<file path="src/rtl/coin_pkg.sv">
`default_nettype none
// ============================================================================
//  Module      : coin_pkg
//  Description : Shared types and constants for the coin acceptor: coin code
//                enum, coin values, value decode function and FSM state type.
//  Revision    : 1.0  initial release
// ============================================================================
package coin_pkg;

  typedef enum logic [1:0] {
    COIN_1  = 2'b00,
    COIN_5  = 2'b01,
    COIN_10 = 2'b10,
    COIN_50 = 2'b11
  } coin_code_t;

  localparam logic [7:0] COIN_VAL_1  = 8'd1;
  localparam logic [7:0] COIN_VAL_5  = 8'd5;
  localparam logic [7:0] COIN_VAL_10 = 8'd10;
  localparam logic [7:0] COIN_VAL_50 = 8'd50;

  typedef enum logic [1:0] {
    IDLE    = 2'd0,
    PRESENT = 2'd1,
    GAP     = 2'd2
  } acc_state_t;

  function automatic logic [7:0] coin_value(input coin_code_t code);
    logic [7:0] val;
    val = COIN_VAL_1;
    case (code)
      COIN_1:  val = COIN_VAL_1;
      COIN_5:  val = COIN_VAL_5;
      COIN_10: val = COIN_VAL_10;
      COIN_50: val = COIN_VAL_50;
      default: val = COIN_VAL_1;
    endcase
    return val;
  endfunction

endpackage
`default_nettype wire

</file>
<file path="src/rtl/coin_acceptor_if.sv">
`default_nettype none
// ============================================================================
//  Module      : coin_acceptor_if
//  Description : Coin-side handshake plus controller-side money/credit bus.
//                master : coin source / controller side (drives coins, enables)
//                slave  : coin_acceptor
//  Signals     : coin_valid, coin_code[1:0], coin_ready, accept_en,
//                session_clear, input_money[7:0], coin_reject,
//                reject_value[7:0], credit[7:0], fifo_count,
//                audit_counts[63:0] (only with COIN_AUDIT_EN)
//  Macro       : COIN_AUDIT_EN
//  Revision    : 1.0  initial release
// ============================================================================
interface coin_acceptor_if #(
  parameter int FIFO_DEPTH = 4
);
  localparam int CNT_W = $clog2(FIFO_DEPTH + 1);

  logic             coin_valid;
  logic [1:0]       coin_code;
  logic             coin_ready;
  logic             accept_en;
  logic             session_clear;
  logic [7:0]       input_money;
  logic             coin_reject;
  logic [7:0]       reject_value;
  logic [7:0]       credit;
  logic [CNT_W-1:0] fifo_count;
`ifdef COIN_AUDIT_EN
  logic [63:0]      audit_counts;

  modport master (
    output coin_valid, coin_code, accept_en, session_clear,
    input  coin_ready, input_money, coin_reject, reject_value, credit,
           fifo_count, audit_counts
  );
  modport slave (
    input  coin_valid, coin_code, accept_en, session_clear,
    output coin_ready, input_money, coin_reject, reject_value, credit,
           fifo_count, audit_counts
  );
`else
  modport master (
    output coin_valid, coin_code, accept_en, session_clear,
    input  coin_ready, input_money, coin_reject, reject_value, credit,
           fifo_count
  );
  modport slave (
    input  coin_valid, coin_code, accept_en, session_clear,
    output coin_ready, input_money, coin_reject, reject_value, credit,
           fifo_count
  );
`endif

endinterface
`default_nettype wire

</file>
<file path="src/rtl/coin_fifo.sv">
`default_nettype none
// ============================================================================
//  Module      : coin_fifo
//  Description : DEPTH x WIDTH synchronous FIFO, first-word fall-through read
//                port (rdata_o shows the head entry whenever not empty).
//  Ports       : clk, reset (async, active-high), push_i, pop_i, wdata_i,
//                rdata_o, count_o, full_o, empty_o
//  Revision    : 1.0  initial release
// ============================================================================
module coin_fifo #(
  parameter int DEPTH = 4,
  parameter int WIDTH = 8
) (
  input  wire logic                         clk,
  input  wire logic                         reset,
  input  wire logic                         push_i,
  input  wire logic                         pop_i,
  input  wire logic [WIDTH-1:0]             wdata_i,
  output logic      [WIDTH-1:0]             rdata_o,
  output logic      [$clog2(DEPTH+1)-1:0]   count_o,
  output logic                              full_o,
  output logic                              empty_o
);
  localparam int AW = $clog2(DEPTH);
  localparam int CW = $clog2(DEPTH + 1);

  logic [WIDTH-1:0] mem_q [DEPTH];
  logic [AW-1:0]    wr_ptr_q;
  logic [AW-1:0]    rd_ptr_q;
  logic [CW-1:0]    count_q;
  logic             wr_en_w;
  logic             rd_en_w;

  assign full_o  = (count_q == CW'(DEPTH));
  assign empty_o = (count_q == '0);
  assign wr_en_w = push_i && !full_o;
  assign rd_en_w = pop_i && !empty_o;
  assign rdata_o = mem_q[rd_ptr_q];
  assign count_o = count_q;

  // Storage carries no reset; occupancy is tracked by the pointers/count.
  always_ff @(posedge clk) begin
    if (wr_en_w) begin
      mem_q[wr_ptr_q] <= wdata_i;
    end
  end

  // DEPTH is a power of two, so the pointers wrap on natural overflow.
  always_ff @(posedge clk or posedge reset) begin
    if (reset) begin
      wr_ptr_q <= '0;
      rd_ptr_q <= '0;
      count_q  <= '0;
    end else begin
      if (wr_en_w) wr_ptr_q <= wr_ptr_q + AW'(1);
      if (rd_en_w) rd_ptr_q <= rd_ptr_q + AW'(1);
      case ({wr_en_w, rd_en_w})
        2'b10:   count_q <= count_q + CW'(1);
        2'b01:   count_q <= count_q - CW'(1);
        default: count_q <= count_q;
      endcase
    end
  end

endmodule
`default_nettype wire

</file>
<file path="src/rtl/coin_acceptor.sv">
`default_nettype none
// ============================================================================
//  Module      : coin_acceptor
//  Description : Buffers coded coins from a valid/ready handshake, enforces a
//                session credit ceiling, and replays each queued coin to the
//                vending controller as a one-cycle input_money pulse followed
//                by at least two zero cycles (IDLE -> PRESENT -> GAP).
//  Ports       : clk, reset (async, active-high), bus (coin_acceptor_if.slave)
//  Macro       : COIN_AUDIT_EN - adds bus.audit_counts, four 16-bit saturating
//                per-code counters of accepted coins.
//  Revision    : 1.0  initial release
// ============================================================================
module coin_acceptor
  import coin_pkg::*;
#(
  parameter int         FIFO_DEPTH = 4,
  parameter logic [7:0] MAX_CREDIT = 8'd200
) (
  input wire logic       clk,
  input wire logic       reset,
  coin_acceptor_if.slave bus
);
  localparam int CNT_W = $clog2(FIFO_DEPTH + 1);

  logic [7:0]       coin_val_w;
  logic [8:0]       credit_sum_w;
  logic             over_w;
  logic             push_w;
  logic             enq_w;
  logic             rej_w;
  logic             pop_w;
  logic [7:0]       head_w;
  logic [CNT_W-1:0] count_w;
  logic             full_w;
  logic             empty_w;

  acc_state_t       state_q;
  logic [7:0]       money_q;
  logic [7:0]       credit_q,     credit_d;
  logic [7:0]       queued_sum_q, queued_sum_d;
  logic             reject_q;
  logic [7:0]       reject_val_q;

  assign coin_val_w   = coin_value(coin_code_t'(bus.coin_code));
  assign push_w       = bus.coin_valid && bus.coin_ready;
  // 9-bit sum so a ceiling near 255 cannot be defeated by wrap-around.
  assign credit_sum_w = {1'b0, credit_q} + {1'b0, coin_val_w};
  assign over_w       = credit_sum_w > {1'b0, MAX_CREDIT};
  assign enq_w        = push_w && !over_w;
  assign rej_w        = push_w && over_w;
  // Pop is taken at the edge that moves IDLE -> PRESENT.
  assign pop_w        = (state_q == IDLE) && !empty_w && bus.accept_en;

  // Ready reflects the pre-pop occupancy, so a full FIFO never takes a
  // coin even in the cycle it is being popped.
  assign bus.coin_ready   = !full_w;
  assign bus.input_money  = money_q;
  assign bus.coin_reject  = reject_q;
  assign bus.reject_value = reject_val_q;
  assign bus.credit       = credit_q;
  assign bus.fifo_count   = count_w;

  coin_fifo #(
    .DEPTH (FIFO_DEPTH),
    .WIDTH (8)
  ) u_fifo (
    .clk     (clk),
    .reset   (reset),
    .push_i  (enq_w),
    .pop_i   (pop_w),
    .wdata_i (coin_val_w),
    .rdata_o (head_w),
    .count_o (count_w),
    .full_o  (full_w),
    .empty_o (empty_w)
  );

  // queued_sum tracks value sitting in the FIFO; a session clear drops the
  // delivered part of credit and keeps what is still queued.
  always_comb begin
    queued_sum_d = queued_sum_q;
    credit_d     = credit_q;
    if (enq_w) begin
      queued_sum_d = queued_sum_d + coin_val_w;
      credit_d     = credit_d + coin_val_w;
    end
    if (pop_w) begin
      queued_sum_d = queued_sum_d - head_w;
    end
    if (bus.session_clear) begin
      credit_d = queued_sum_d;
    end
  end

  always_ff @(posedge clk or posedge reset) begin
    if (reset) begin
      credit_q     <= '0;
      queued_sum_q <= '0;
      reject_q     <= 1'b0;
      reject_val_q <= '0;
    end else begin
      credit_q     <= credit_d;
      queued_sum_q <= queued_sum_d;
      reject_q     <= rej_w;
      if (rej_w) begin
        reject_val_q <= coin_val_w;
      end
    end
  end

  // Delivery FSM with registered money output.
  always_ff @(posedge clk or posedge reset) begin
    if (reset) begin
      state_q <= IDLE;
      money_q <= '0;
    end else begin
      case (state_q)
        IDLE: begin
          money_q <= '0;
          if (pop_w) begin
            state_q <= PRESENT;
            money_q <= head_w;
          end
        end
        PRESENT: begin
          state_q <= GAP;
          money_q <= '0;
        end
        GAP: begin
          state_q <= IDLE;
          money_q <= '0;
        end
        default: begin
          state_q <= IDLE;
          money_q <= '0;
        end
      endcase
    end
  end

`ifdef COIN_AUDIT_EN
  for (genvar g = 0; g < 4; g++) begin : g_audit
    logic [15:0] cnt_q;
    always_ff @(posedge clk or posedge reset) begin
      if (reset) begin
        cnt_q <= '0;
      end else if (enq_w && (bus.coin_code == 2'(g)) && (cnt_q != 16'hFFFF)) begin
        cnt_q <= cnt_q + 16'd1;
      end
    end
    assign bus.audit_counts[16*g +: 16] = cnt_q;
  end
`endif

endmodule
`default_nettype wire

</file>
<file path="src/flat_wrapper.sv">
// flat-port wrapper written by rule: the top's interface ports become plain ports
module coin_acceptor_flat import coin_pkg::*;
#(
  parameter int         FIFO_DEPTH = 4,
  parameter logic [7:0] MAX_CREDIT = 8'd200
)
  (clk, reset, bus_coin_valid, bus_coin_code, bus_accept_en, bus_session_clear, bus_coin_ready, bus_input_money, bus_coin_reject, bus_reject_value, bus_credit, bus_fifo_count);
  coin_acceptor_if #(.FIFO_DEPTH(FIFO_DEPTH)) bus_i ();
  input wire logic clk;
  input wire logic reset;
  input wire logic [$bits(bus_i.coin_valid)-1:0] bus_coin_valid;
  input wire logic [$bits(bus_i.coin_code)-1:0] bus_coin_code;
  input wire logic [$bits(bus_i.accept_en)-1:0] bus_accept_en;
  input wire logic [$bits(bus_i.session_clear)-1:0] bus_session_clear;
  output wire logic [$bits(bus_i.coin_ready)-1:0] bus_coin_ready;
  output wire logic [$bits(bus_i.input_money)-1:0] bus_input_money;
  output wire logic [$bits(bus_i.coin_reject)-1:0] bus_coin_reject;
  output wire logic [$bits(bus_i.reject_value)-1:0] bus_reject_value;
  output wire logic [$bits(bus_i.credit)-1:0] bus_credit;
  output wire logic [$bits(bus_i.fifo_count)-1:0] bus_fifo_count;
  assign bus_i.coin_valid = bus_coin_valid;
  assign bus_i.coin_code = bus_coin_code;
  assign bus_i.accept_en = bus_accept_en;
  assign bus_i.session_clear = bus_session_clear;
  assign bus_coin_ready = bus_i.coin_ready;
  assign bus_input_money = bus_i.input_money;
  assign bus_coin_reject = bus_i.coin_reject;
  assign bus_reject_value = bus_i.reject_value;
  assign bus_credit = bus_i.credit;
  assign bus_fifo_count = bus_i.fifo_count;
  coin_acceptor #(.FIFO_DEPTH(FIFO_DEPTH), .MAX_CREDIT(MAX_CREDIT)) u_core (.clk(clk), .reset(reset), .bus(bus_i));
endmodule
</file>
<file path="config.mk">
export PLATFORM = asap7
export DESIGN_NAME = coin_acceptor_flat
export DESIGN_NICKNAME = d
export VERILOG_FILES = /design/src/rtl/coin_pkg.sv /design/src/rtl/coin_acceptor_if.sv /design/src/rtl/coin_fifo.sv /design/src/rtl/coin_acceptor.sv /design/src/flat_wrapper.sv
export SDC_FILE = /design/constraint.sdc
export NUM_CORES = 1
export LEC_CHECK = 0
export ABC_AREA = 1
export BUFFER_PORTS_ARGS = -buffer_cell BUFx2_ASAP7_75t_R
export CAP_MARGIN = 0
export CORE_MARGIN = 1
export CORE_UTILIZATION = 45
export CORNER = BC
export CTS_BUF_LIST = BUFx4_ASAP7_75t_R BUFx8_ASAP7_75t_R
export DETAILED_ROUTE_END_ITERATION = 16
export GPL_TIMING_DRIVEN = 0
export SYNTH_ARGS = -nofsm -noshare
export SYNTH_HDL_FRONTEND = slang
export SYNTH_SLANG_ARGS = --single-unit
</file>
<file path="constraint.sdc">
# times in ps, capacitances in fF
create_clock -name clk -period 1100 [get_ports clk]
set_input_delay 0 -clock clk [delete_from_list [all_inputs] [get_ports clk]]
set_output_delay 0 -clock clk [all_outputs]
set_load 5 [all_outputs]
</file>
* After elaboration in Yosys (flattened, before gate mapping)
Memory sizes are Yosys's and may differ from the RTL's.
Cells that the tools add are included.
** Storage, ports and cells
- Register bits :: 42
- Bits in latches :: 0
- Bits in writable memories :: 32
- Memory bits (read-only) :: 0
- Logic and storage cells :: 54
- Memories kept :: 1
** Memory list
- u_core.u_fifo.mem_q :: depth 4, bits a word 8, rd ports 1, clocked after memory_dff 0, wr ports 1, line coin_fifo.sv:27 : logic [WIDTH-1:0] mem_q [DEPTH];
** Cells by class
- Add/subtract/negate cells :: 8
- Multiply operators :: 0
- Div/mod/pow operators :: 0
- Order comparisons :: 1
- Equality and inequality tests :: 8
- Shift-type cells :: 0
- Mux-type cells :: 12
- Bitwise operators :: 0
- Reductions and logical operators :: 15
** Operators with widths (number)
- 8-bit two-way mux :: 6
- 8-bit one-hot mux with 4 select lines :: 1
- 8-bit adder :: 2
- 8-bit by 8-bit adder with 9-bit output :: 1
- 9-bit by 8-bit greater-than comparator with 1-bit output (second input constant) :: 1
- 8-bit subtractor :: 1
- 1-bit logical AND :: 7
- 2-bit by 1-bit == test with 1-bit output (second input constant) :: 3
- 2-bit == test (second input constant) :: 3
- 3-bit one-hot mux with 2 select lines :: 1
- 2-bit by 1-bit adder with 2-bit output (second input constant) :: 2
- 2-bit logical NOT :: 2
- 2-bit one-hot mux with 2 select lines :: 1
- 2-bit nonzero test :: 2
- 3-bit by 1-bit adder with 3-bit output (second input constant) :: 1
- 3-bit == test (second input constant) :: 1
- 1-bit logical NOT :: 3
- 3-bit logical NOT :: 1
- 3-bit by 1-bit subtractor with 3-bit output (second input constant) :: 1
- 1-bit two-way mux :: 2
- 2-bit two-way mux :: 1
- 2-bit inequality test (second input constant) :: 1

* Logic depth before layout (Yosys ltp)
Gate-level depths: netlist of the first run.
- Word-level depth :: 10
- Gate-level depth with buffers :: 25

* Cells and area by module
A second synthesis of the first run with hierarchy kept.
** Second synthesis, totals
- Cells, all modules :: 552
- Area, all modules :: 70.378 um^2
** Modules (own cells, without submodules)
- coin_acceptor :: instances 1, cells each 312, area an instance 40.416 um^2, seq. area each 12.131 um^2
- coin_fifo :: instances 1, cells each 240, area an instance 29.962 um^2, seq. area each 11.985 um^2

* Worst setup path after synthesis of the first run
No wires, ideal clock.
- Path type :: reg2reg
- Start point :: register u_core.credit_q[2] (netlist: u_core.bus.credit[2])
- End point :: register u_core.credit_q[2] (netlist: u_core.bus.credit[2])
- Setup time :: 15.1 ps
- Arrival time :: 377.7 ps
- Slack :: 707.3 ps
- Stages on the path, launching flop included :: 21
- Path buffers :: 2
- Period minus slack after synthesis :: 392.7 ps
- Path through :: DFFASRHQNx1 > INVx1 > FAx1 > INVx1 > NAND3x1 > NAND2x1 > NOR2x1 > AOI21x1 > NAND2x1 > OAI21x1 > BUFx12f > NAND3x1 > NAND3x1 > INVx1 > FAx1 > NAND2x1 > AND2x2 > AO32x1 > BUFx3 > NOR2x1 > OAI21x1
** On the way
- Word-level cells in the longest chain between the ends :: 8
- Elaborated cells between the ends (all ways) :: 11
** Ends and longest elaborated chain
- start, declared :: line coin_acceptor.sv:39 : logic [7:0] credit_q, credit_d;
- start signal, assigned :: line coin_acceptor.sv:102 : credit_q <= credit_d;
- 8-bit by 8-bit adder with 9-bit output (*) :: line coin_acceptor.sv:47 : assign credit_sum_w = {1'b0, credit_q} + {1'b0, coin_val_w};
- 9-bit by 8-bit greater-than comparator with 1-bit output (*) :: line coin_acceptor.sv:48 : assign over_w = credit_sum_w > {1'b0, MAX_CREDIT};
- 1-bit logical NOT (*) :: line coin_acceptor.sv:49 : assign enq_w = push_w && !over_w;
- 1-bit logical AND (*) :: line coin_acceptor.sv:49
- 8-bit two-way mux (*) :: line coin_acceptor.sv:83 : if (enq_w) begin
- 8-bit subtractor :: line coin_acceptor.sv:88 : queued_sum_d = queued_sum_d - head_w;
- 8-bit two-way mux (*) :: line coin_acceptor.sv:87 : if (pop_w) begin
- via u_core.queued_sum_d[2] :: line coin_acceptor.sv:40 : logic [7:0] queued_sum_q, queued_sum_d;
- 8-bit two-way mux (*) :: line coin_acceptor.sv:90 : if (bus.session_clear) begin
Mark *: on every way through the listed nets, which the timed path passes. The rest lies on a longest branch. The select of a mux whose other input is x is not followed.
A chain may end at the register's enable or synchronous reset.

* Final worst setup path of the first run
- Start point :: register u_core.credit_q[2] (netlist: u_core.bus.credit[2])
- End point :: register u_core.credit_q[6] (netlist: u_core.bus.credit[6])
** On the way
- Word-level cells in the longest chain between the ends :: 8
- Elaborated cells between the ends (all ways) :: 11
** Ends and longest elaborated chain (line)
- 8-bit by 8-bit adder with 9-bit output :: coin_acceptor.sv:47
- 9-bit by 8-bit greater-than comparator with 1-bit output :: coin_acceptor.sv:48
- 1-bit logical NOT :: coin_acceptor.sv:49
- 1-bit logical AND :: coin_acceptor.sv:49
- 8-bit two-way mux :: coin_acceptor.sv:83
- 8-bit subtractor :: coin_acceptor.sv:88
- 8-bit two-way mux :: coin_acceptor.sv:87
- 8-bit two-way mux :: coin_acceptor.sv:90
Several ways; a longest one is shown, not always the timed one. The select of a mux whose other input is x is not followed.

==> results of run 1 <==
## stage by stage
stage               utilization (%)  instance area (um2)
finish                        52.71                66.16
global route                  52.71                66.16
CTS                           52.71                66.16
detailed placement            51.43                64.56
global placement              51.43                64.56
floorplan                         -                60.13
## final cells by class
| cell class | count | area, um2 | area share, % |
|---|---|---|---|
| multi-input cells | 287 | 32.48 | 49.10 |
| plain buffers | 23 | 2.464 | 3.724 |
| inverters | 85 | 3.951 | 5.972 |
| clock inverters | 3 | 0.5103 | 0.7713 |
| well taps | 82 | 2.391 | 3.614 |
| flip-flops and latches | 56 | 19.48 | 29.44 |
| tie cells | 40 | 1.750 | 2.644 |
| repair buffers | 36 | 2.624 | 3.967 |
| clock buffers | 5 | 0.5103 | 0.7713 |
## placed cells by master, fill, tap and decap left out, drive strengths merged
| master | Yosys | final |
|---|---|---|
| DFFHQN | 20 | 20 |
| AO32 | 3 | 3 |
| OAI21 | 33 | 33 |
| OA22 | 5 | 5 |
| NAND3 | 14 | 14 |
| AOI211 | 1 | 1 |
| XNOR2 | 5 | 5 |
| AO22 | 2 | 2 |
| AOI22 | 2 | 2 |
| DFFASRHQN | 36 | 36 |
| NOR3 | 6 | 6 |
| FA | 5 | 5 |
| BUF | 23 | 64 |
| OR2 | 3 | 3 |
| INV | 85 | 87 |
| AND2 | 16 | 16 |
| OA21 | 7 | 7 |
| AND3 | 13 | 13 |
| AOI21 | 34 | 34 |
| XOR2 | 18 | 18 |
| TIEHI | 1 | 36 |
| TIELO | 1 | 4 |
| NOR2 | 51 | 51 |
| AO21 | 39 | 39 |
| NAND2 | 30 | 30 |
| CKINVDC | 0 | 1 |
## state kept, by name (all words and copies together), names as in the netlist
name	cells
u_core.bus.coin_reject	1
u_core.bus.credit	8
u_core.bus.input_money	5
u_core.bus.reject_value	5
u_core.queued_sum_q	8
u_core.state_q	2
u_core.u_fifo.count_o	3
u_core.u_fifo.mem_q	20
u_core.u_fifo.rd_ptr_q	2
u_core.u_fifo.wr_ptr_q	2
## worst max-delay path, cell delays in order (launching register included)
cell,delay [ps]
DFFASRHQNx1_ASAP7_75t_R,54
INVx1_ASAP7_75t_R,27
FAx1_ASAP7_75t_R,39
INVx1_ASAP7_75t_R,14
NAND3x1_ASAP7_75t_R,19
NAND2x1_ASAP7_75t_R,9
NOR2x1_ASAP7_75t_R,12
AOI21x1_ASAP7_75t_R,9
NAND2x1_ASAP7_75t_R,10
OAI21x1_ASAP7_75t_R,23
BUFx12f_ASAP7_75t_R,25
NAND3x1_ASAP7_75t_R,17
NAND3x1_ASAP7_75t_R,12
INVx1_ASAP7_75t_R,16
FAx1_ASAP7_75t_R,22
NAND2x1_ASAP7_75t_R,19
OAI21x1_ASAP7_75t_R,11
NAND2x1_ASAP7_75t_R,15
OAI21x1_ASAP7_75t_R,11
XNOR2x1_ASAP7_75t_R,20
AOI21x1_ASAP7_75t_R,10
BUFx2_ASAP7_75t_R,14
## report_power, final
part           leakage [nW]  switching, W  internal [W]
registers              7.25     0.0000302      0.000134
logic                  26.8      0.000299      0.000209
clock network         0.610     0.0000281     0.0000133
## final timing paths
path	start	end	slack (ps)
setup reg to reg	u_core.bus.credit[2]	u_core.bus.credit[6]	672
hold / removal	bus_session_clear	u_core.bus.credit[5]	5
hold reg to reg	u_core.u_fifo.mem_q[0][1]	u_core.u_fifo.mem_q[0][1]	39
max in group asynchronous	reset	u_core.bus.credit[5]	1054
min in group asynchronous	reset	u_core.bus.input_money[1]	7
setup / recovery	u_core.bus.credit[2]	u_core.bus.credit[6]	672
## layer usage
metal	GRT usage, %	wire length [um]	share of wire [%]
M2	17.68	448	43
M3	14.80	495	48
M4	2.742	79	7.6
M5	1.700	17	1.6
M6	0	0	0
M7	0	0	0
## kinds of logic (layout without fill, tap and decap cells)
logic type	count (synthesis)	count (layout)	synth area share (%)
XOR/XNOR	23	23	6.384
buffers and inverters	108	152	10.97
other	2	40	0.1496
AND/OR/NAND/NOR	133	133	23.84
AO/OA/AOI/OAI	126	126	23.59
adder cells (fa/ha/maj)	5	5	1.746
flip-flops	56	56	33.32
==> metrics.txt, run 1 <==
# TYPE chip_impl_metric gauge
chip_impl_metric{name="global_route.usage.total",unit="%"} 7.549
chip_impl_metric{name="cts-root-to-sink-buffers",unit=""} 2
chip_impl_metric{name="clkLatencyLatePin",unit="ps"} 47
chip_impl_metric{name="ctsHtreeMaxLevel",unit=""} 2
chip_impl_metric{name="std_cell_rows",unit=""} 41
chip_impl_metric{name="post-cts-setup-buffer-count",unit=""} 0
chip_impl_metric{name="die_y",unit="um"} 13.40
chip_impl_metric{name="synth_seq_cells",unit=""} 56
chip_impl_metric{name="ctsResizeCount",unit=""} 0
chip_impl_metric{name="dr.first_iter.drc_count",unit=""} 76
chip_impl_metric{name="ir_worst_vdd",unit="mV"} 2.117
chip_impl_info{name="ys_top_cells_by_count",value="78 x INVx1_ASAP7_75t_R, 47 x NOR2x1_ASAP7_75t_R, 36 x AO21x1_ASAP7_75t_R, 36 x DFFASRHQNx1_ASAP7_75t_R, 34 x AOI21x1_ASAP7_75t_R"} 1
chip_impl_metric{name="achievable-frequency",unit="MHz"} 2338
chip_impl_metric{name="worst-slew-pin-transition",unit="ps"} 231.7
chip_impl_metric{name="viasPerCell",unit=""} 6.078
chip_impl_info{name="synth_area_leader_cell",value="DFFASRHQNx1_ASAP7_75t_R"} 1
chip_impl_info{name="timing.critical_path.from_type",value="register"} 1
chip_impl_metric{name="x_dimension_of_the_die",unit="um"} 13.40
chip_impl_metric{name="clock_sink_count",unit=""} 56
chip_impl_metric{name="worst_ep_required_time",unit="ps"} 1135
chip_impl_metric{name="worst-endpoint-arrival",unit="ps"} 463
chip_impl_metric{name="fin_nets",unit=""} 546
chip_impl_metric{name="num_antenna_cells",unit=""} 0
chip_impl_metric{name="drtPass1Iterations",unit=""} 3
chip_impl_metric{name="syn_avg_cell_area",unit="um2"} 0.1291
chip_impl_metric{name="final_min_period_over_clock_period",unit="%"} 38.88
chip_impl_metric{name="post_synth_inst_count",unit=""} 453
chip_impl_info{name="critical_path.endpoint_type",value="register"} 1
chip_impl_metric{name="layout-drive-gt1-share",unit="%"} 25.98
chip_impl_metric{name="die_area",unit="um2"} 179.5
chip_impl_metric{name="fillerInstances",unit=""} 681
chip_impl_metric{name="finalWeightedCongestion",unit=""} 0.5381
chip_impl_metric{name="pin_count_of_the_biggest_net_entering_global_routing",unit=""} 37
chip_impl_metric{name="setup_violations",unit=""} 0
chip_impl_metric{name="routedWlPerCell",unit="um"} 1.684
chip_impl_metric{name="post-layout-total-power",unit="W"} 0.0007140
chip_impl_metric{name="layout.cells.non_filler",unit=""} 617
chip_impl_metric{name="finalWorstPathRequiredPeriod",unit="ps"} 427.7
chip_impl_metric{name="area.growth.synth_to_final",unit="%"} 13.17
chip_impl_metric{name="pre_cts_ws",unit="ps"} 679.9
chip_impl_metric{name="hold_bufs_at_cts",unit=""} 8
chip_impl_metric{name="cellLeakagePower",unit="nW"} 34.63
chip_impl_metric{name="grt_first_pass_wirelength",unit="um"} 1722
chip_impl_info{name="tritoncts",value="built"} 1
chip_impl_metric{name="dp_cells",unit=""} 601
chip_impl_metric{name="worst_hold_path.num_cells",unit=""} 5
chip_impl_info{name="synth_area_leaders",value="DFFASRHQNx1_ASAP7_75t_R 23%, DFFHQNx1_ASAP7_75t_R 10%, NOR2x1_ASAP7_75t_R 7.0%"} 1
chip_impl_metric{name="hold_slack",unit="ps"} 4.673
chip_impl_metric{name="drt_drc_violations_left",unit=""} 0
chip_impl_metric{name="synth_top_cell_area_share",unit="%"} 23.34
chip_impl_metric{name="clock-skew-final",unit="ps"} 3.267
chip_impl_info{name="synthMostInstantiatedCell",value="INVx1_ASAP7_75t_R"} 1
chip_impl_metric{name="worst_slew_margin_rel",unit="%"} 27.59
chip_impl_metric{name="pin_count",unit=""} 36
chip_impl_metric{name="routed-via-count",unit=""} 3750
chip_impl_info{name="outcome",value="finished, final reports clean"} 1
chip_impl_metric{name="critical_path_peak_fanout",unit=""} 10
chip_impl_metric{name="detailed_place_hpwl",unit="um"} 811.9
chip_impl_info{name="grt_setup_unrepaired",value="no"} 1
chip_impl_metric{name="routed_wl",unit="um"} 1039
chip_impl_metric{name="ant_nets_after_route",unit=""} 0
chip_impl_metric{name="placement.io_buffers",unit=""} 28
chip_impl_metric{name="final.setup.worst_slack",unit="ps"} 672.3
chip_impl_metric{name="via_count_of_the_first_global_routing_pass",unit=""} 3595
chip_impl_metric{name="cap_viol_max_count",unit=""} 0
chip_impl_info{name="cts-root-buf",value="BUFx4_ASAP7_75t_R"} 1
chip_impl_metric{name="finalHoldViolations",unit=""} 0
chip_impl_metric{name="yosysSeqAreaShare",unit="%"} 33.32
chip_impl_metric{name="start_util",unit="%"} 46.57
chip_impl_metric{name="netlist_area",unit="um2"} 58.47
chip_impl_metric{name="core_area",unit="um2"} 125.5
chip_impl_metric{name="cts_inserted_buffers",unit=""} 5
chip_impl_metric{name="setup_total_negative_slack",unit="ps"} 0
chip_impl_metric{name="power.density_cell_area",unit="nW/um2"} 10790
chip_impl_info{name="synth_flop_cell",value="DFFASRHQNx1_ASAP7_75t_R"} 1
chip_impl_metric{name="timing_max_transition_violations_final",unit=""} 0
chip_impl_metric{name="clkSlewWorstSetupHoldPaths",unit="ps"} 25
chip_impl_info{name="min_path_type",value="in2reg"} 1
chip_impl_metric{name="reg2regPathDepth",unit=""} 21
chip_impl_metric{name="ys_warn_count",unit=""} 1
chip_impl_metric{name="grt-ovfl-total",unit=""} 0
chip_impl_metric{name="synth_unique_cells",unit=""} 40
chip_impl_metric{name="asyncSetResetFlopFracSynth",unit="%"} 64.29
chip_impl_info{name="worst_setup_path_category",value="reg2reg"} 1
No activity file was read; power rests on OpenSTA's default activity.
==> inputs of run 2 (changes only) <==
--- a/config.mk
+++ b/config.mk
@@ -5,7 +5,7 @@
 export SDC_FILE = /design/constraint.sdc
 export NUM_CORES = 1
 export LEC_CHECK = 0
-export ABC_AREA = 1
+export ABC_AREA = 0
 export BUFFER_PORTS_ARGS = -buffer_cell BUFx2_ASAP7_75t_R
 export CAP_MARGIN = 0
 export CORE_MARGIN = 1
==> constraint.sdc (replaced) <==
# times in ps, capacitances in fF
create_clock -name clk -period 410 [get_ports clk]
set_input_delay 0 -clock clk [delete_from_list [all_inputs] [get_ports clk]]
set_output_delay 0 -clock clk [all_outputs]
set_load 5 [all_outputs]
==> metrics.txt, run 2 <==
# TYPE chip_impl_metric gauge
chip_impl_metric{name="area.growth.synth_to_final",unit="%"} 17.25
chip_impl_metric{name="power.density_cell_area",unit="nW/um2"} 30620
chip_impl_info{name="synth_flop_cell",value="DFFASRHQNx1_ASAP7_75t_R"} 1
chip_impl_metric{name="setup_violations",unit=""} 12
chip_impl_metric{name="worst_ep_required_time",unit="ps"} 443
chip_impl_metric{name="ctsHtreeMaxLevel",unit=""} 2
chip_impl_metric{name="routed_wl",unit="um"} 1128
chip_impl_metric{name="cts-root-to-sink-buffers",unit=""} 2
chip_impl_metric{name="std_cell_rows",unit=""} 41
chip_impl_metric{name="worst-slew-pin-transition",unit="ps"} 234.8
chip_impl_metric{name="biggest_cell_delay_along_the_critical_path",unit="ps"} 47
chip_impl_info{name="timing.critical_path.from_type",value="register"} 1
chip_impl_metric{name="cap_viol_max_count",unit=""} 0
chip_impl_info{name="critical-path-top-delay-family",value="simple AND/OR/NAND/NOR gates"} 1
chip_impl_metric{name="achievable-frequency",unit="MHz"} 2166
chip_impl_metric{name="layout.cells.non_filler",unit=""} 614
chip_impl_metric{name="asyncSetResetFlopFracSynth",unit="%"} 64.29
chip_impl_info{name="top_layer",value="M5"} 1
chip_impl_metric{name="hold_slack",unit="ps"} 2.662
chip_impl_info{name="outcome",value="finished, violations left"} 1
chip_impl_metric{name="via_count_of_the_first_global_routing_pass",unit=""} 3622
chip_impl_metric{name="layout-drive-gt1-share",unit="%"} 38.72
chip_impl_metric{name="drt_drc_violations_left",unit=""} 0
chip_impl_info{name="min_path_type",value="in2reg"} 1
chip_impl_metric{name="buffers_plus_inverters_on_the_worst_setup_path",unit=""} 1
chip_impl_metric{name="post-layout-total-power",unit="W"} 0.002021
chip_impl_metric{name="grt_first_pass_wirelength",unit="um"} 1821
chip_impl_metric{name="detailroute.wirelength.m3",unit="um"} 586
chip_impl_metric{name="dr.first_iter.drc_count",unit=""} 105
chip_impl_metric{name="yosysSeqAreaShare",unit="%"} 34.61
chip_impl_metric{name="clock_sink_count",unit=""} 56
chip_impl_metric{name="viasPerCell",unit=""} 6.586
chip_impl_metric{name="ys_warn_count",unit=""} 1
chip_impl_info{name="highest_count_cells_in_the_layout_ignoring_fill_and_taps",value="56 x BUFx2_ASAP7_75t_R, 50 x AO21x1_ASAP7_75t_R, 48 x INVx1_ASAP7_75t_R, 36 x DFFASRHQNx1_ASAP7_75t_R, 36 x TIEHIx1_ASAP7_75t_R"} 1
chip_impl_metric{name="finalWeightedCongestion",unit=""} 0.5395
chip_impl_info{name="ys_top_cells_by_count",value="52 x AO21x1_ASAP7_75t_R, 48 x INVx1_ASAP7_75t_R, 36 x DFFASRHQNx1_ASAP7_75t_R, 27 x NOR2x1_ASAP7_75t_R, 26 x NAND2x1_ASAP7_75t_R"} 1
chip_impl_metric{name="grt-ovfl-total",unit=""} 0
chip_impl_metric{name="clock-skew-final",unit="ps"} 3.584
chip_impl_metric{name="die_area",unit="um2"} 173.8
chip_impl_info{name="grt_setup_unrepaired",value="yes"} 1
chip_impl_info{name="failed_checks",value="setup timing"} 1
chip_impl_metric{name="post_synth_inst_count",unit=""} 429
chip_impl_metric{name="syn_avg_cell_area",unit="um2"} 0.1312
chip_impl_metric{name="fin_nets",unit=""} 543
chip_impl_metric{name="global_route.usage.total",unit="%"} 8.030
chip_impl_metric{name="setup_total_negative_slack",unit="ps"} -357.3
chip_impl_info{name="regMostFlops",value="u_core.u_fifo.mem_q"} 1
chip_impl_metric{name="cellLeakagePower",unit="nW"} 37.78
chip_impl_metric{name="num_antenna_cells",unit=""} 0
chip_impl_metric{name="largest_register_ffs",unit=""} 20
chip_impl_metric{name="timing_max_transition_violations_final",unit=""} 0
chip_impl_metric{name="cts_inserted_buffers",unit=""} 5
chip_impl_info{name="synthMostInstantiatedCell",value="AO21x1_ASAP7_75t_R"} 1
chip_impl_info{name="most_common_cell_after_layout_fill_and_taps_aside",value="BUFx2_ASAP7_75t_R"} 1
chip_impl_metric{name="final_min_period_over_clock_period",unit="%"} 112.6
chip_impl_metric{name="core_area",unit="um2"} 123.1
chip_impl_info{name="synth_area_leader_cell",value="DFFASRHQNx1_ASAP7_75t_R"} 1
chip_impl_metric{name="detail_route.wirelength.m2",unit="um"} 447
chip_impl_metric{name="worst_slew_margin_rel",unit="%"} 26.63
chip_impl_metric{name="pin_count",unit=""} 36
chip_impl_metric{name="die_y",unit="um"} 13.18
chip_impl_metric{name="finalHoldViolations",unit=""} 0
chip_impl_metric{name="pin_count_of_the_biggest_net_entering_global_routing",unit=""} 37
chip_impl_metric{name="dp_cells",unit=""} 579
chip_impl_info{name="tritoncts",value="built"} 1
chip_impl_metric{name="finalWorstPathRequiredPeriod",unit="ps"} 461.7
chip_impl_metric{name="drtPass1Iterations",unit=""} 2
chip_impl_metric{name="start_util",unit="%"} 45.70
chip_impl_info{name="critical_path.cell_chain",value="AND2x4, NOR2x2, FAx1, OR3x1, OA211x2, AO21x2, XNOR2x1, OR4x1, AO211x2, AO21x2, XOR2x2, INVx1, AND2x2, FAx1, AND3x1, AO221x1, XNOR2x2, AND2x4, XNOR2x1, AO21x1"} 1
chip_impl_info{name="critical_path.endpoint_type",value="register"} 1
chip_impl_info{name="cts-root-buf",value="BUFx4_ASAP7_75t_R"} 1
chip_impl_metric{name="ir_worst_vdd",unit="mV"} 10.88
chip_impl_metric{name="clkLatencyLatePin",unit="ps"} 45
chip_impl_metric{name="critical_path_peak_fanout",unit=""} 4
chip_impl_metric{name="placement.io_buffers",unit=""} 30
chip_impl_metric{name="synth_unique_cells",unit=""} 45
chip_impl_info{name="critical_path.slowest_cell",value="DFFASRHQNx1_ASAP7_75t_R"} 1
chip_impl_metric{name="netlist_area",unit="um2"} 56.28
chip_impl_metric{name="clkSlewWorstSetupHoldPaths",unit="ps"} 23
chip_impl_metric{name="worst-endpoint-arrival",unit="ps"} 495
chip_impl_metric{name="ant_nets_after_route",unit=""} 0
chip_impl_metric{name="routed-via-count",unit=""} 4044
chip_impl_metric{name="x_dimension_of_the_die",unit="um"} 13.18
chip_impl_metric{name="final.setup.worst_slack",unit="ps"} -51.70
chip_impl_metric{name="routedWlPerCell",unit="um"} 1.837
chip_impl_metric{name="synth_top_cell_area_share",unit="%"} 24.25
chip_impl_info{name="worst_setup_path_category",value="reg2reg"} 1
chip_impl_metric{name="detailed_place_hpwl",unit="um"} 837.7
chip_impl_info{name="synth_area_leaders",value="DFFASRHQNx1_ASAP7_75t_R 24%, DFFHQNx1_ASAP7_75t_R 10%, AO21x1_ASAP7_75t_R 8.1%"} 1
chip_impl_metric{name="synth_seq_cells",unit=""} 56
chip_impl_metric{name="dr_wl_m4",unit="um"} 66
chip_impl_metric{name="pre_cts_ws",unit="ps"} -83.99
[run 2: stage by stage]
stage               util [%]  area [um2]
global placement       50.88       62.65
CTS                    53.37       65.73
global route           53.59       65.99
detailed placement     50.88       62.65
finish                 53.59       65.99
floorplan                  -       58.07
[run 2: logic make-up (layout without fill, tap and decap cells)]
group	Yosys count	count (layout)	share of synthesized area, %
and+or+nand+nor	134	134	22.56
AOI/OAI and AO/OA	119	119	23.26
buffers and inverters	80	145	8.212
DFF	56	56	34.61
xor gates and xnor gates	31	31	8.912
adders and majority gates	7	7	2.280
other	2	40	0.1554
[run 2: area by class of cell]
type	count	area (um2)
Tie cell	40	1.750
Fill cell	702	57.15
Clock inverter	2	0.3791
Buffer	25	2.070
Inverter	55	2.552
Multi-Input combinational cell	291	32.24
Clock buffer	6	0.6124
Tap cell	82	2.391
Sequential cell	56	19.48
Timing Repair Buffer	57	4.520
[run 2: path summary, 6_finish.rpt]
check	start	end	slack, ps	depth (start not counted)
hold / removal	bus_session_clear	u_core.bus.credit[5]	3	4
setup / recovery	u_core.bus.credit[0]	u_core.bus.credit[4]	-52	20
setup reg to reg	u_core.bus.credit[0]	u_core.bus.credit[4]	-52	20
hold reg to reg	u_core.u_fifo.mem_q[0][1]	u_core.u_fifo.mem_q[0][1]	36	1
min in group asynchronous	reset	u_core.u_fifo.count_o[1]	11	2
max in group asynchronous	reset	u_core.queued_sum_q[1]	361	2
[run 2: metal layers]
metal	global-route usage (%)	up-vias
M4	1.333	30
M6	0	0
M5	2.132	0
M7	0	-
M1	-	1576
M3	16.99	182
M2	18.60	2256
[run 2: worst reg2reg max path, stage delays in order (launching register included)]
cell,delay (ps)
DFFASRHQNx1_ASAP7_75t_R,47
AND2x4_ASAP7_75t_R,20
NOR2x2_ASAP7_75t_R,8
FAx1_ASAP7_75t_R,25
OR3x1_ASAP7_75t_R,26
OA211x2_ASAP7_75t_R,25
AO21x2_ASAP7_75t_R,21
XNOR2x1_ASAP7_75t_R,20
OR4x1_ASAP7_75t_R,32
AO211x2_ASAP7_75t_R,21
AO21x2_ASAP7_75t_R,20
XOR2x2_ASAP7_75t_R,26
INVx1_ASAP7_75t_R,6
AND2x2_ASAP7_75t_R,16
FAx1_ASAP7_75t_R,21
AND3x1_ASAP7_75t_R,22
AO221x1_ASAP7_75t_R,23
XNOR2x2_ASAP7_75t_R,24
AND2x4_ASAP7_75t_R,14
XNOR2x1_ASAP7_75t_R,17
AO21x1_ASAP7_75t_R,15
[run 2: report_power, final]
group          total (W)  internal [W]  leakage [nW]  switching [W]
clock network   0.000108     0.0000387         0.583      0.0000694
logic            0.00145      0.000748          29.9       0.000704
registers       0.000461      0.000371          7.26      0.0000893
[run 2: timing repair]
item / in CTS / in global routing
endpoints found under the hold margin: 29 / 0
setup buffers: 18 / 4
gates resized for setup: 1 / 0
hold buffers: 6 / 0
setup endpoints to repair: 14 / 12
pin swaps: 20 / 12
==> inputs of run 3 (changes only) <==
--- a/config.mk
+++ b/config.mk
@@ -9,10 +9,11 @@
 export BUFFER_PORTS_ARGS = -buffer_cell BUFx2_ASAP7_75t_R
 export CAP_MARGIN = 0
 export CORE_MARGIN = 1
-export CORE_UTILIZATION = 45
+export CORE_UTILIZATION = 30
 export CORNER = BC
 export CTS_BUF_LIST = BUFx4_ASAP7_75t_R BUFx8_ASAP7_75t_R
 export DETAILED_ROUTE_END_ITERATION = 16
+export GPL_ROUTABILITY_DRIVEN = 0
 export GPL_TIMING_DRIVEN = 0
 export SYNTH_ARGS = -nofsm -noshare
 export SYNTH_HDL_FRONTEND = slang
==> metrics.txt, run 3 (synthesis results as in run 2) <==
# TYPE chip_impl_metric gauge
chip_impl_info{name="top_layer",value="M5"} 1
chip_impl_metric{name="dr_wl_m4",unit="um"} 71
chip_impl_metric{name="pin_count",unit=""} 36
chip_impl_metric{name="cts_inserted_buffers",unit=""} 5
chip_impl_metric{name="cellLeakagePower",unit="nW"} 38.36
chip_impl_metric{name="critical_path_peak_fanout",unit=""} 4
chip_impl_metric{name="detailed_place_hpwl",unit="um"} 882.8
chip_impl_metric{name="largest_register_ffs",unit=""} 20
chip_impl_metric{name="detailroute.wirelength.m3",unit="um"} 624
chip_impl_metric{name="hold_slack",unit="ps"} 3.788
chip_impl_metric{name="detailed_place.area",unit="um2"} 63.18
chip_impl_metric{name="grt-ovfl-total",unit=""} 0
chip_impl_metric{name="cap_viol_max_count",unit=""} 0
chip_impl_metric{name="start_util",unit="%"} 30.51
chip_impl_metric{name="finalHoldViolations",unit=""} 0
chip_impl_metric{name="power.density_cell_area",unit="nW/um2"} 30530
chip_impl_metric{name="drt_drc_violations_left",unit=""} 0
chip_impl_metric{name="achievable-frequency",unit="MHz"} 2168
chip_impl_metric{name="num_antenna_cells",unit=""} 0
chip_impl_metric{name="dr.first_iter.drc_count",unit=""} 100
chip_impl_metric{name="worst_slew_margin_rel",unit="%"} 25.15
chip_impl_metric{name="cts-root-to-sink-buffers",unit=""} 2
chip_impl_metric{name="pin_count_of_the_biggest_net_entering_global_routing",unit=""} 37
chip_impl_metric{name="clock-skew-final",unit="ps"} 4.025
chip_impl_metric{name="layout-drive-gt1-share",unit="%"} 39.66
chip_impl_metric{name="area.sequential",unit="um2"} 19.48
chip_impl_info{name="worst_setup_path_category",value="reg2reg"} 1
chip_impl_metric{name="final_area",unit="um2"} 66.98
chip_impl_metric{name="detail_route.wirelength.m2",unit="um"} 463
chip_impl_metric{name="fin_nets",unit=""} 548
chip_impl_info{name="min_path_type",value="in2reg"} 1
chip_impl_metric{name="core_area",unit="um2"} 184.4
chip_impl_info{name="outcome",value="finished, violations left"} 1
chip_impl_metric{name="pre_cts_ws",unit="ps"} -84.32
chip_impl_metric{name="die_y",unit="um"} 15.70
chip_impl_metric{name="placement.io_buffers",unit=""} 30
chip_impl_info{name="regMostFlops",value="u_core.u_fifo.mem_q"} 1
chip_impl_metric{name="via_count_of_the_first_global_routing_pass",unit=""} 3921
chip_impl_info{name="failed_checks",value="setup timing"} 1
chip_impl_metric{name="area.growth.synth_to_final",unit="%"} 19.02
chip_impl_metric{name="clkLatencyLatePin",unit="ps"} 48
chip_impl_info{name="cts-root-buf",value="BUFx4_ASAP7_75t_R"} 1
chip_impl_metric{name="ant_nets_after_route",unit=""} 0
chip_impl_metric{name="global_route.usage.total",unit="%"} 6.014
chip_impl_metric{name="ctsHtreeMaxLevel",unit=""} 2
chip_impl_info{name="grt_setup_unrepaired",value="yes"} 1
chip_impl_metric{name="worst_ep_required_time",unit="ps"} 445
chip_impl_metric{name="worst-endpoint-arrival",unit="ps"} 497
chip_impl_metric{name="viasPerCell",unit=""} 6.466
chip_impl_metric{name="setup_violations",unit=""} 12
chip_impl_metric{name="grt_first_pass_wirelength",unit="um"} 1889
chip_impl_metric{name="worst-slew-pin-transition",unit="ps"} 239.5
chip_impl_metric{name="multi_input_combinational_cell_area",unit="um2"} 32.27
chip_impl_metric{name="finalWorstPathRequiredPeriod",unit="ps"} 461.3
chip_impl_metric{name="final_min_period_over_clock_period",unit="%"} 112.5
chip_impl_info{name="timing.critical_path.from_type",value="register"} 1
chip_impl_metric{name="final.setup.worst_slack",unit="ps"} -51.28
chip_impl_metric{name="routed-via-count",unit=""} 4119
chip_impl_metric{name="std_cell_rows",unit=""} 50
chip_impl_info{name="critical_path.endpoint_type",value="register"} 1
chip_impl_metric{name="die_area",unit="um2"} 246.4
chip_impl_info{name="tritoncts",value="built"} 1
chip_impl_metric{name="fillerInstances",unit=""} 899
chip_impl_info{name="highest_count_cells_in_the_layout_ignoring_fill_and_taps",value="55 x BUFx2_ASAP7_75t_R, 49 x AO21x1_ASAP7_75t_R, 48 x INVx1_ASAP7_75t_R, 36 x DFFASRHQNx1_ASAP7_75t_R, 36 x TIEHIx1_ASAP7_75t_R"} 1
chip_impl_metric{name="timing_max_transition_violations_final",unit=""} 0
chip_impl_metric{name="post-layout-total-power",unit="W"} 0.002045
chip_impl_metric{name="x_dimension_of_the_die",unit="um"} 15.70
chip_impl_metric{name="routed_wl",unit="um"} 1197
chip_impl_metric{name="routedWlPerCell",unit="um"} 1.879
chip_impl_info{name="most_common_cell_after_layout_fill_and_taps_aside",value="BUFx2_ASAP7_75t_R"} 1
chip_impl_metric{name="ir_worst_vdd",unit="mV"} 5.237
chip_impl_metric{name="clkSlewWorstSetupHoldPaths",unit="ps"} 26
chip_impl_metric{name="clock_sink_count",unit=""} 56
chip_impl_metric{name="drtPass1Iterations",unit=""} 4
-- run 3: cell types whose count changed in the layout (fill, tap and decap cells not counted) --
| cell | previous run | this run |
|---|---|---|
| BUFx4_ASAP7_75t_R | 6 | 5 |
| BUFx3_ASAP7_75t_R | 22 | 29 |
| BUFx2_ASAP7_75t_R | 56 | 55 |
| OR3x2_ASAP7_75t_R | 1 | 2 |
| AO21x2_ASAP7_75t_R | 2 | 3 |
| AO21x1_ASAP7_75t_R | 50 | 49 |
| INVx6_ASAP7_75t_R | 0 | 1 |
| BUFx6f_ASAP7_75t_R | 4 | 3 |
| OR3x1_ASAP7_75t_R | 12 | 11 |
| INVx2_ASAP7_75t_R | 5 | 4 |
| INVx4_ASAP7_75t_R | 0 | 1 |
-- run 3: worst max-delay path, stage by stage (launching register included) --
cell and delay [ps]:
DFFASRHQNx1_ASAP7_75t_R 48, AND2x4_ASAP7_75t_R 19, NOR2x2_ASAP7_75t_R 8, FAx1_ASAP7_75t_R 21, BUFx3_ASAP7_75t_R 21, AO21x1_ASAP7_75t_R 14
OA211x2_ASAP7_75t_R 21, AO21x2_ASAP7_75t_R 21, XNOR2x1_ASAP7_75t_R 21, OR4x1_ASAP7_75t_R 31, AO211x2_ASAP7_75t_R 20, AO21x2_ASAP7_75t_R 20
XOR2x2_ASAP7_75t_R 25, INVx1_ASAP7_75t_R 6, AND2x2_ASAP7_75t_R 15, FAx1_ASAP7_75t_R 21, AND3x1_ASAP7_75t_R 22, AO221x1_ASAP7_75t_R 23
XNOR2x2_ASAP7_75t_R 24, AND2x4_ASAP7_75t_R 14, XNOR2x1_ASAP7_75t_R 17, AO21x1_ASAP7_75t_R 15
-- run 3: layout make-up --
class                           count  area share, %
Buffer                             24          2.982
Clock buffer                        5         0.7619
Clock inverter                      3         0.7836
Inverter                           55          3.809
Multi-Input combinational cell    291          48.17
Sequential cell                    56          29.08
Tap cell                          100          4.354
Tie cell                           40          2.612
Timing Repair Buffer               63          7.444
-- run 3: final timing paths --
path                                           start                    endpoint  slack (ps)  cells past startpoint
max                             u_core.bus.credit[0]        u_core.bus.credit[4]         -51                     21
min                                 bus_coin_code[1]  u_core.bus.reject_value[0]           4                      5
max reg2reg                     u_core.bus.credit[0]        u_core.bus.credit[4]         -51                     21
min reg2reg                u_core.u_fifo.mem_q[3][1]   u_core.u_fifo.mem_q[3][1]          36                      1
max in group asynchronous                      reset      u_core.queued_sum_q[1]         363                      2
min in group asynchronous                      reset    u_core.u_fifo.count_o[1]          11                      2
-- run 3: power breakdown --
part | internal (W) | total [W] | switching [W]
Combinational | 0.000760 | 0.00147 | 0.000710
Clock | 0.0000362 | 0.000113 | 0.0000773
Sequential | 0.000372 | 0.000462 | 0.0000901
Total | 0.00117 | 0.00204 | 0.000878
-- run 3: stage by stage --
stage	std cells	util [%]	TNS, ps
2_1_floorplan	467	-	-239.3
3_3_place_gp	597	34.25	-511.4
4_1_cts	628	35.89	-301.6
5_1_grt	637	36.32	-440.3
6_report	637	36.32	-306.9
3_5_place_dp	597	34.25	-541.8
-- run 3: metal layers --
layer,up-vias,global-route usage (%)
M1,1586,-
M2,2322,13.08
M3,179,12.74
M4,32,1.283
M5,0,1.950
M6,0,0
M7,-,0
-- run 3: what timing repair did --
action,4_1_cts,5_1_grt
hold buffers,6,0
hold endpoints to repair,31,0
gates resized for setup,3,0
pin swaps,13,27
setup buffers,18,9
endpoints found under the setup margin,14,13
